File: config.mk
export PLATFORM = ihp-sg13g2
export DESIGN_NAME = iir_mc_flat
export DESIGN_NICKNAME = d
export VERILOG_FILES = /design/src/rtl/iir_mc_if.sv /design/src/rtl/iir_mc.sv /design/src/flat_wrapper.sv
export SDC_FILE = /design/constraint.sdc
export NUM_CORES = 1
export LEC_CHECK = 0
export BUFFER_PORTS_ARGS = -buffer_cell sg13g2_buf_2
export CAP_MARGIN = 20
export CORE_MARGIN = 24
export CORE_UTILIZATION = 45
export DETAILED_ROUTE_END_ITERATION = 10
export PLACE_DENSITY = 0.67
export RECOVER_POWER = 100
export SLEW_MARGIN = 40
export SYNTH_ARGS = -nofsm -noshare
export SYNTH_HDL_FRONTEND = slang
export SYNTH_SLANG_ARGS = --single-unit
File: constraint.sdc
create_clock -name clk_i -period 7 [get_ports clk_i]
set_input_delay 0.7 -clock clk_i [delete_from_list [all_inputs] [get_ports clk_i]]
set_output_delay 0.7 -clock clk_i [all_outputs]
set_load 0.01 [all_outputs]
File: src/rtl/iir_mc_if.sv
// Streaming interface for the multi-channel IIR smoother.
// Input side : valid_i, data_i (signed sample), chan_i, coef_i (Q1.coef_frac_p),
//              clear_i (prime the channel), ready_o (back to the source).
// Output side: valid_o, data_o (signed filtered sample), chan_o,
//              ready_i (from the consumer).
// Modports   : slave  = the filter block, master = the driving/consuming side.
interface iir_mc_if #(
  parameter int width_p     = 10,
  parameter int coef_frac_p = 5,
  parameter int channels_p  = 4
);
  localparam int chan_w = (channels_p > 1) ? $clog2(channels_p) : 1;

  logic                        valid_i;
  logic signed [width_p-1:0]   data_i;
  logic [chan_w-1:0]           chan_i;
  logic [coef_frac_p:0]        coef_i;
  logic                        clear_i;
  logic                        ready_o;
  logic                        valid_o;
  logic signed [width_p-1:0]   data_o;
  logic [chan_w-1:0]           chan_o;
  logic                        ready_i;

  modport slave (
    input  valid_i, data_i, chan_i, coef_i, clear_i, ready_i,
    output ready_o, valid_o, data_o, chan_o
  );

  modport master (
    output valid_i, data_i, chan_i, coef_i, clear_i, ready_i,
    input  ready_o, valid_o, data_o, chan_o
  );
endinterface

File: src/rtl/iir_mc.sv
// Multi-channel first-order IIR low-pass (exponential smoother), y += b*(x - y).
// Each of channels_p interleaved channels keeps its own signed state of
// width_p integer + frac_p fractional bits. The coefficient arrives with every
// sample (Q1.coef_frac_p, clamped to 1.0); clear_i loads the state with x.
// Ports:
//   clk_i, reset_i : clock, synchronous active-high reset
//   io (slave)     : valid/ready input (data_i, chan_i, coef_i, clear_i) and
//                    valid/ready output (data_o, chan_o) through a one-entry
//                    elastic output register; latency 1 cycle, 1 sample/cycle.
module iir_mc #(
  parameter int width_p     = 10,
  parameter int frac_p      = 17,
  parameter int coef_frac_p = 5,
  parameter int channels_p  = 4,
  parameter int round_p     = 0
) (
  input  logic     clk_i,
  input  logic     reset_i,
  iir_mc_if.slave  io
);

  localparam int state_w = width_p + frac_p;
  localparam int diff_w  = width_p + 1 + frac_p;
  localparam int coef_w  = coef_frac_p + 1;
  localparam int prod_w  = diff_w + coef_w + 1;

  localparam logic [coef_w-1:0] unity_c = {1'b1, {coef_frac_p{1'b0}}};
  localparam logic signed [state_w-1:0] half_c =
    {{width_p{1'b0}}, 1'b1, {(frac_p-1){1'b0}}};

  // Coefficients above 1.0 behave as exactly 1.0 (track the input).
  function automatic logic [coef_w-1:0] clamp_coef(input logic [coef_w-1:0] c);
    if (c > unity_c) return unity_c;
    return c;
  endfunction

  // Integer field of the state, optionally rounded half up. The state is a
  // floored convex combination of in-range samples, so adding one half
  // never wraps.
  function automatic logic signed [width_p-1:0] to_out(input logic signed [state_w-1:0] y);
    logic signed [state_w-1:0] t;
    t = (round_p != 0) ? y + half_c : y;
    return width_p'(t >>> frac_p);
  endfunction

  logic signed [state_w-1:0] y_q [channels_p];

  logic                      accept;
  logic signed [state_w-1:0] y_cur;
  logic signed [state_w-1:0] x_ext;
  logic signed [coef_w:0]    b_s;
  logic signed [diff_w-1:0]  diff;
  logic signed [prod_w-1:0]  prod;
  logic signed [state_w-1:0] y_new;

  logic                      vld_p1;
  logic signed [width_p-1:0] data_p1;
  logic [$bits(io.chan_i)-1:0] chan_p1;

  assign io.ready_o = ~vld_p1 | io.ready_i;
  assign accept     = io.valid_i & io.ready_o;

  // ---- stage p0: state update for the accepted channel ----
  always_comb begin
    y_cur = y_q[io.chan_i];
    x_ext = {io.data_i, {frac_p{1'b0}}};
    b_s   = {1'b0, clamp_coef(io.coef_i)};
    diff  = diff_w'(x_ext) - diff_w'(y_cur);
    prod  = prod_w'(diff) * prod_w'(b_s);
    // The true sum always fits state_w, so adding the truncated step in
    // two's complement gives the exact result even when |diff| does not fit.
    if (io.clear_i) y_new = x_ext;
    else            y_new = y_cur + state_w'(prod >>> coef_frac_p);
  end

  // ---- stage p1: channel state and elastic output register ----
  always_ff @(posedge clk_i) begin
    if (reset_i) begin
      vld_p1  <= 1'b0;
      data_p1 <= '0;
      chan_p1 <= '0;
      for (int c = 0; c < channels_p; c++) y_q[c] <= '0;
    end else begin
      if (accept) begin
        y_q[io.chan_i] <= y_new;
        data_p1        <= to_out(y_new);
        chan_p1        <= io.chan_i;
        vld_p1         <= 1'b1;
      end else if (io.ready_i) begin
        vld_p1 <= 1'b0;
      end
    end
  end

  assign io.valid_o = vld_p1;
  assign io.data_o  = data_p1;
  assign io.chan_o  = chan_p1;

endmodule

File: src/flat_wrapper.sv
// flat-port wrapper written by rule: the top's interface ports become plain ports
module iir_mc_flat 
#(
  parameter int width_p     = 10,
  parameter int frac_p      = 17,
  parameter int coef_frac_p = 5,
  parameter int channels_p  = 4,
  parameter int round_p     = 0
)
  (clk_i, reset_i, io_valid_i, io_data_i, io_chan_i, io_coef_i, io_clear_i, io_ready_i, io_ready_o, io_valid_o, io_data_o, io_chan_o);
  iir_mc_if #(.width_p(width_p), .coef_frac_p(coef_frac_p), .channels_p(channels_p)) io_i ();
  input  logic clk_i;
  input  logic reset_i;
  input wire logic [$bits(io_i.valid_i)-1:0] io_valid_i;
  input wire logic [$bits(io_i.data_i)-1:0] io_data_i;
  input wire logic [$bits(io_i.chan_i)-1:0] io_chan_i;
  input wire logic [$bits(io_i.coef_i)-1:0] io_coef_i;
  input wire logic [$bits(io_i.clear_i)-1:0] io_clear_i;
  input wire logic [$bits(io_i.ready_i)-1:0] io_ready_i;
  output wire logic [$bits(io_i.ready_o)-1:0] io_ready_o;
  output wire logic [$bits(io_i.valid_o)-1:0] io_valid_o;
  output wire logic [$bits(io_i.data_o)-1:0] io_data_o;
  output wire logic [$bits(io_i.chan_o)-1:0] io_chan_o;
  assign io_i.valid_i = io_valid_i;
  assign io_i.data_i = io_data_i;
  assign io_i.chan_i = io_chan_i;
  assign io_i.coef_i = io_coef_i;
  assign io_i.clear_i = io_clear_i;
  assign io_i.ready_i = io_ready_i;
  assign io_ready_o = io_i.ready_o;
  assign io_valid_o = io_i.valid_o;
  assign io_data_o = io_i.data_o;
  assign io_chan_o = io_i.chan_o;
  iir_mc #(.width_p(width_p), .frac_p(frac_p), .coef_frac_p(coef_frac_p), .channels_p(channels_p), .round_p(round_p)) u_core (.clk_i(clk_i), .reset_i(reset_i), .io(io_i));
endmodule
==> impl_metrics.toml, run 1 <==
[status]
status = "complete, but fails checks"
violations = "max-fanout violations"

[clock_tree]
cts_inserted_buffers = 49
htree_levels = 5
cts.sinks = 121
cts_buffer_depth = 3
cts-root-buf = "buf_8"
clk_pin_slew_ps = 30
cts_tree = "done"
clk_latency_ps = 360

[layout]
final_area_mm2 = 0.0297
areaGrowthSynthToFinish_pct = 9.02
n_antenna_cell = 0
fin_nets = 2471
final_common_cell = "nand2_1"
layout_common_cells = "nand2_1, o21ai_1, buf_1"
drive_gt1_share_pct = 5.30

[timing]
hold_violations = 0
post-route-period-util_pct = 93.6
worstMarginPinSlew_ps = 430
final-setup-viol-count = 0
slew_violations = 0
min_period_ps = 6550
fin_skew_ps = 8.41
drv_fanout = 1
tns_ps = 0
whs_ps = 290
slew_headroom_pct = 82.8
fmax_mhz = 153

[worst_setup_path]
worstSetupPathType = "in -> reg"
cp-startpoint = "io_chan_i[0]"
cpPeakStageDelay_ps = 330
cpMaxStageDelayCell = "mux4_1"
r2r_cells = 42
start_kind = "input port"
arrival_ps = 6780
cp.required_ps = 7230
crit_end = "u_core.y_q[1][26]"
r2r_end = "u_core.y_q[1][26]"
end_kind = "register"
crit_fanout = 8
r2r_slack_ps = 820
r2r_start = "u_core.y_q[3][0]"
cpMostUsedCell = "o21ai_1"

[pwr]
leakage_nw = 1970
switching_power_mw = 0.851
internal_power_mw = 2.03
p_comb_share_pct = 32.3
power.share.sequential_pct = 34.7
power.total_mw = 2.89
swShare_pct = 29.5
peakVddDrop_mv = 1.87
powerDensity_mw_per_mm2 = 97.3
clockPowerShare_pct = 33.0

[global_route]
track_usage_pct = 8.93
grt_start_max_net_pins = 17
grt_pass1_vias = 14900
grt_pass1_wl_um = 94000
antenna_found_initial = 0
overflow = 0

[floorplan]
std_cell_rows = 64
coreArea_mm2 = 0.0595
dieArea_mm2 = 0.0864
io_pins = 37
die-height_um = 294
initial_utilization_pct = 45.8
chipWidth_um = 294
taps = 0

[synth]
syn_area_mm2 = 0.0272
synth-seq-cells = 121
syn_area_per_cell_um2 = 12.1
yosys_warnings = 1
synth_cell_types = 37
synth_ff_type = "dfrbpq_1"
synth_cells = 2257
ys_seq_area_share_pct = 21.8

[routing]
viasPerCell = 6.38
wl_um = 60700
drc = 0
vias = 15700
drt_pass1_iterations = 5
drtIter0Drc = 1003
ant_nets = 0
avgRoutedWirePerCell_um = 24.7

[placed_design]
post_dp_cell_area_mm2 = 0.0275
gp_congestion = 0.500
portBuffers = 36
post-dp-hpwl_um = 48800

[run]
drv_cap = 0

[hold_path]
hp-class = "reg -> reg"
critical path: cells and delay by family:
family                    cells  cell delay (ps)
AOI/OAI and AO/OA            24             2940
and+or+nand+nor               9             1150
buffers and inverters         8             1120
muxes                         2              560
xor gates and xnor gates      2              260
Yosys cell counts (11+ instances only):
master / n / share of area (%)
nor2_1: 177 / 4.7
a22oi_1: 72 / 2.9
nand3_1: 82 / 2.7
nor3_1: 51 / 1.7
xor2_1: 62 / 3.3
o21ai_1: 236 / 7.9
a21oi_2: 12 / 0.64
nand2_1: 333 / 8.9
a21oi_1: 142 / 4.7
inv_1: 72 / 1.4
or3_1: 11 / 0.51
nand2b_1: 66 / 2.2
dfrbpq_1: 121 / 22
mux2_1: 35 / 2.3
xnor2_1: 189 / 10
nand4_1: 29 / 1.2
buf_2: 24 / 0.80
buf_1: 226 / 6.0
buf_4: 11 / 0.59
or2_1: 29 / 0.97
nor2b_1: 53 / 1.8
mux4_1: 27 / 3.8
a221oi_1: 34 / 1.8
a21o_1: 35 / 1.6
nor4_1: 14 / 0.56
and2_1: 61 / 2.0
and3_1: 12 / 0.56
power by group through the flow:
stage / logic (mW) / clock network, mW / registers [mW]
global placement: 0.881 / 0 / 1.01
floorplan: 0.747 / 0 / 1.01
detailed placement: 0.897 / 0 / 1.01
global route: 1.03 / 0.994 / 1.00
finish: 0.934 / 0.953 / 1.00
CTS: 0.907 / 0.955 / 1.00
area by class of cell:
| type | instances | area [um2] |
|---|---|---|
| repair buffers | 287 | 2230 |
| fillers | 3686 | 29800 |
| inverters | 72 | 392 |
| flip-flops and latches | 121 | 5930 |
| tie cells | 121 | 878 |
| clock buffers | 49 | 1500 |
| clock inverters | 7 | 38.1 |
| multi-input cells | 1796 | 18700 |
stage by stage:
| stage | instances | setup slack (ps) | util (%) |
|---|---|---|---|
| finish | 2453 | 451 | 49.9 |
| floorplan | 2377 | 1060 | - |
| detailed placement | 2324 | -272 | 46.3 |
| global placement | 2324 | -89.6 | 46.3 |
| CTS | 2380 | 69.3 | 48.9 |
| global route | 2453 | -68.9 | 49.9 |
kinds of logic after synthesis:
logic type                count (synthesis)  synth area share, %
DFF                                     121                 21.8
AOI/OAI and AO/OA                       531                 19.5
and+or+nand+nor                         952                 29.6
buffers and inverters                   339                 9.53
muxes                                    62                 6.11
other                                     1               0.0266
xor gates and xnor gates                251                 13.4
layer usage:
layer / vias to the layer above / wire (um) / GRT usage, % / part of all wire [%]
Metal1: 7972 / - / - / -
Metal2: 7130 / 30400 / 22.2 / 50
Metal3: 546 / 26500 / 14.2 / 44
Metal4: 12 / 3770 / 0.244 / 6.2
Metal5: - / 91 / 0 / 0.15
worst min path at each step:
stage / startpoint / to / slack [ps] / cells after the start
after global routing: u_core.y_q[3][21] / u_core.y_q[3][21] / 300 / 2
after detailed placement: u_core.y_q[3][20] / u_core.y_q[3][20] / 280 / 2
after floorplan: u_core.y_q[3][13] / u_core.y_q[3][13] / 260 / 2
final: u_core.y_q[2][25] / u_core.y_q[2][25] / 290 / 2
after CTS: u_core.y_q[3][13] / u_core.y_q[3][13] / 290 / 2
after global placement: u_core.y_q[3][22] / u_core.y_q[3][22] / 270 / 2
registers in the layout, summed over array words and instances (netlist names):
| register | cells |
|---|---|
| u_core.io.valid_o | 1 |
| u_core.io.data_o | 10 |
| u_core.y_q | 108 |
| u_core.io.chan_o | 2 |
repair_timing:
| action | in CTS | in global routing |
|---|---|---|
| hold buffers | 0 | 0 |
| setup buffers | 0 | 73 |
| resized for setup | 0 | 7 |
| endpoints found under the setup margin | 0 | 26 |
Note: power is estimated with default switching activity, not from simulation.
==> run 2: changes to the inputs <==
--- a/config.mk
+++ b/config.mk
@@ -7,8 +7,10 @@
 export LEC_CHECK = 0
 export BUFFER_PORTS_ARGS = -buffer_cell sg13g2_buf_2
 export CAP_MARGIN = 20
+export CORE_ASPECT_RATIO = 0.75
 export CORE_MARGIN = 24
 export CORE_UTILIZATION = 45
+export CTS_CLUSTER_DIAMETER = 50
 export DETAILED_ROUTE_END_ITERATION = 10
 export PLACE_DENSITY = 0.67
 export RECOVER_POWER = 100
==> run 2 against run 1 <==
Compared with the run above:
- the run still ends with max-fanout violations unresolved
- via count fell by 0.45%
- highest routed layer unchanged
- maximum frequency shrank 0.20%
- hold slack worse by 6.0 ps
- global-route usage increased by 0.077 points
- largest cell class unchanged
- sequential power about the same
- core utilization increased by 1.8 points
- non-clock buffer count unchanged
- combinational power rose by 3.2%
- wire length is 1.9% higher
- clock power up 42%
- total power is 15% higher
==> impl_metrics.toml, run 2 (same netlist as run 1, synthesis figures left out) <==
[timing]
slew_headroom_pct = 82.5
fin_skew_ps = 7.07
post-route-period-util_pct = 93.7
fin_ws_ps = 439
whs_ps = 283
worstMarginPinSlew_ps = 440
fmax_mhz = 152
hold_violations = 0
tns_ps = 0
drv_fanout = 1
min_period_ps = 6560
final-setup-viol-count = 0
slew_violations = 0

[routing]
drt_pass1_iterations = 4
drtIter0Drc = 935
viasPerCell = 6.36
wl_metal3_um = 30500
vias = 15600
drt-metal2-wl_um = 29000
wl_um = 61900
drc = 0
ant_nets = 0
avgRoutedWirePerCell_um = 25.2
wl_metal4_um = 2280

[worst_setup_path]
r2r_cells = 41
start_kind = "input port"
arrival_ps = 6730
cpPeakStageDelay_ps = 290
cpMostUsedCell = "o21ai_1"
critical_path.top_delay_family = "compound AO/OA/AOI/OAI gates"
crit_fanout = 8
crit_end = "u_core.io.data_o[8]"
cp.required_ps = 7170
cpMaxStageDelayCell = "a221oi_1"
r2r_slack_ps = 900
end_kind = "register"
r2r_start = "u_core.y_q[2][2]"
cp-startpoint = "io_chan_i[1]"
critPathBufInv = 4
worstSetupPathType = "in -> reg"
r2r_end = "u_core.io.data_o[8]"
path_depth = 41

[floorplan]
initial_utilization_pct = 46.2
chipWidth_um = 332
die-height_um = 261
coreArea_mm2 = 0.0590
taps = 0
dieArea_mm2 = 0.0867
std_cell_rows = 55
io_pins = 37

[clock_tree]
cts_inserted_buffers = 49
clk_pin_slew_ps = 20
cts-root-buf = "buf_16"
hold_buffers = 0
cts.sinks = 121
clk_latency_ps = 290
cts_buffer_depth = 3
cts_tree = "done"
htree_levels = 5

[placed_design]
gp_congestion = 0.508
post-dp-hpwl_um = 49300
dp.cells = 2315
post_dp_cell_area_mm2 = 0.0275
portBuffers = 36
pre_cts_ws_ps = -317

[global_route]
overflow = 0
grt_pass1_wl_um = 96500
antenna_found_initial = 0
track_usage_pct = 9.01
grt_pass1_vias = 15400
grt_start_max_net_pins = 17

[hold_path]
hp-class = "reg -> reg"

[layout]
areaGrowthSynthToFinish_pct = 12.0
layout_common_cells = "nand2_1, o21ai_1, buf_1"
largest-register = "u_core.y_q"
multi_input_area_mm2 = 0.0188
fin_nets = 2471
n_antenna_cell = 0
drive_gt1_share_pct = 5.91
largest_register_ffs = 108
final_area_mm2 = 0.0305
regArea_mm2 = 0.00593
final_common_cell = "nand2_1"
final_util_pct = 51.7
instances_no_fill = 2453
fill_cells = 3491

[status]
status = "complete, but fails checks"
violations = "max-fanout violations"

[pwr]
peakVddDrop_mv = 4.56
leakage_nw = 1930
power.total_mw = 3.32
powerDensity_mw_per_mm2 = 109

[run]
drv_cap = 0
## run 2: cell count changes in the layout (fill, tap and decap cells not counted), moves of 2 or more
cell,previous run,this run
nor2_1,177,175
nor3_1,50,48
a21oi_2,13,15
nor2_2,1,3
buf_16,16,49
buf_1,233,225
nor3_2,8,10
buf_2,46,51
a21oi_1,141,139
buf_8,34,3
## run 2: repair_timing
| item | in CTS | in global routing |
|---|---|---|
| gates cloned | 0 | 0 |
| pin swaps | 0 | 50 |
| resized for setup | 1 | 20 |
| setup endpoints to repair | 4 | 31 |
| setup buffers | 0 | 82 |
## run 2: layout make-up
type / instances / share of cell area, %
Multi-Input combinational cell: 1796 / 61.5
Sequential cell: 121 / 19.4
Timing Repair Buffer: 287 / 7.48
Clock buffer: 49 / 7.29
Tie cell: 121 / 2.88
Inverter: 72 / 1.29
Clock inverter: 7 / 0.125
## run 2: how the worst min path moves through the flow
stage / startpoint / to / slack [ps] / depth (start not counted)
after global placement: u_core.y_q[3][20] / u_core.y_q[3][20] / 270 / 2
after global routing: u_core.y_q[0][25] / u_core.y_q[0][25] / 300 / 2
after floorplan: u_core.y_q[3][13] / u_core.y_q[3][13] / 260 / 2
after CTS: u_core.y_q[2][6] / u_core.y_q[2][6] / 290 / 2
after detailed placement: u_core.y_q[3][21] / u_core.y_q[3][21] / 280 / 2
final: u_core.y_q[3][25] / u_core.y_q[3][25] / 280 / 2
## run 2: power breakdown
part / total (mW) / internal, mW / switching [mW]
clock network: 1.35 / 1.01 / 0.333
registers: 1.00 / 0.990 / 0.0126
logic: 0.964 / 0.371 / 0.593
total: 3.32 / 2.38 / 0.938
## run 2: layer usage
metal | global-route usage [%] | share of wire [%] | up-vias
Metal1 | - | - | 7974
Metal2 | 19.9 | 47 | 7156
Metal3 | 16.4 | 49 | 449
Metal4 | 0.0538 | 3.7 | 10
Metal5 | 0 | 0.15 | -
## run 2: worst register-to-register path: cells and delay by family, from the launching register on
family,cells,stage delay [ps]
AO/OA/AOI/OAI,21,2930
multiplexers,2,420
buffers and inverters,4,560
AND/OR/NAND/NOR,7,940
flip-flops,1,180
XOR/XNOR,7,950
==> run 3: changes to the inputs <==
--- a/config.mk
+++ b/config.mk
@@ -12,7 +12,6 @@
 export CORE_UTILIZATION = 45
 export CTS_CLUSTER_DIAMETER = 50
 export DETAILED_ROUTE_END_ITERATION = 10
-export PLACE_DENSITY = 0.67
 export RECOVER_POWER = 100
 export SLEW_MARGIN = 40
 export SYNTH_ARGS = -nofsm -noshare
==> run 3 against run 2 <==
Compared with the run above:
- critical path type unchanged
- clock power about the same
- hold slack lost 1.9 ps
- design area shrank 0.11%
- die area unchanged
- largest cell class unchanged
- via count about the same
- worst setup slack worse by 67 ps
- the flow still finishes with violations (max-fanout violations)
==> impl_metrics.toml, run 3 (same netlist as run 1, synthesis figures left out) <==
[status]
status = "complete, but fails checks"
violations = "max-fanout violations"

[timing]
slew_headroom_pct = 80.6
worstMarginPinSlew_ps = 486
tns_ps = 0
drv_fanout = 1
min_period_ps = 6630
final-setup-viol-count = 0
post-route-period-util_pct = 94.7
fmax_mhz = 151
fin_skew_ps = 4.89
hold_violations = 0
fin_ws_ps = 372
slew_violations = 0

[hold_path]
hp-class = "reg -> reg"
min_from = "u_core.y_q[0][20]"

[placed_design]
portBuffers = 36
pre_cts_ws_ps = -92.6
post-dp-hpwl_um = 50700
post_dp_cell_area_mm2 = 0.0275
gp_congestion = 0.522

[clock_tree]
cts-root-buf = "buf_16"
cts_buffer_depth = 3
clk_pin_slew_ps = 20
hold_buffers = 0
clk_latency_ps = 280
cts_inserted_buffers = 49
htree_levels = 5
cts_tree = "done"
cts.sinks = 121

[pwr]
p_comb_share_pct = 28.8
switching_power_mw = 0.922
clockPowerShare_pct = 40.8
leakage_nw = 1930
powerDensity_mw_per_mm2 = 108
swShare_pct = 28.0
internal_power_mw = 2.37
power.share.sequential_pct = 30.4
peakVddDrop_mv = 3.62

[layout]
drive_gt1_share_pct = 5.62
final_util_pct = 51.7
largest-register = "u_core.y_q"
multi_input_area_mm2 = 0.0187
fin_nets = 2473
final_area_mm2 = 0.0305
fill_cells = 3536
largest_register_ffs = 108
n_antenna_cell = 0
layout_common_cells = "nand2_1, o21ai_1, buf_1"
areaGrowthSynthToFinish_pct = 11.9
regArea_mm2 = 0.00593
final_common_cell = "nand2_1"

[routing]
vias = 15600
wl_um = 63300
drt_pass1_iterations = 5
drtIter0Drc = 973
viasPerCell = 6.35
avgRoutedWirePerCell_um = 25.8
ant_nets = 0
drc = 0

[worst_setup_path]
cpPeakStageDelay_ps = 290
cp-startpoint = "io_chan_i[0]"
end_kind = "register"
crit_fanout = 7
worstSetupPathType = "in -> reg"
start_kind = "input port"
cpMaxStageDelayCell = "mux4_1"
r2r_start = "u_core.y_q[2][0]"
arrival_ps = 6800
cpMostUsedCell = "o21ai_1"
critical_path.top_delay_family = "compound AO/OA/AOI/OAI gates"
cp.required_ps = 7170
critPathBufInv = 8

[global_route]
grt_start_max_net_pins = 17
overflow = 0
track_usage_pct = 9.17
grt_pass1_vias = 15300
grt_pass1_wl_um = 97500
antenna_found_initial = 0

[floorplan]
initial_utilization_pct = 46.2
die-height_um = 261
chipWidth_um = 332
taps = 0
dieArea_mm2 = 0.0867
std_cell_rows = 55
coreArea_mm2 = 0.0590
io_pins = 37

[run]
drv_cap = 0
-- run 3: power groups by stage --
stage               clock (mW)  sequential (mW)  combinational (mW)
floorplan                    0             1.01               0.747
global placement             0             1.01               0.894
detailed placement           0             1.01               0.909
CTS                       1.35             1.00               0.921
global route              1.39             1.00                1.05
finish                    1.35             1.00               0.948
-- run 3: what timing repair did --
action                                 CTS  global route
endpoints found under the hold margin    0             0
gates resized for setup                  0            14
setup endpoints to repair                0            31
setup buffers                            0            77
-- run 3: worst min-delay path: cells and delay by family (launching register included) --
| family | cells | cell delay [ps] |
|---|---|---|
| simple gates | 1 | 40 |
| flops | 1 | 170 |
| compound gates | 1 | 40 |
-- run 3: final timing paths --
kind / end / cells after the start / slack (ps)
worst min register to register: u_core.y_q[0][20] / 2 / 280
worst max-delay path: u_core.io.data_o[8] / 45 / 370
worst max register to register: u_core.io.data_o[8] / 43 / 820
worst min-delay path: u_core.y_q[0][20] / 2 / 280
-- run 3: per-stage QoR --
step	hold slack [ps]	cells	total power [mW]
finish	282	2455	3.30
CTS	285	2378	3.27
floorplan	262	2377	1.75
global route	293	2455	3.44
detailed placement	279	2322	1.92
global placement	274	2322	1.90
-- run 3: per-layer routing --
metal | wire, um | GRT usage (%)
Metal2 | 28600 | 19.5
Metal4 | 2480 | 0.205
Metal5 | 538 | 0.191
Metal3 | 31700 | 17.0
-- run 3: final cells by class --
cell class | count | share of cell area [%]
inverter | 72 | 1.30
tie | 121 | 2.88
multi-input combinational | 1796 | 61.5
timing repair buffer | 289 | 7.43
clock buffer | 49 | 7.30
sequential | 121 | 19.5
clock inverter | 7 | 0.125
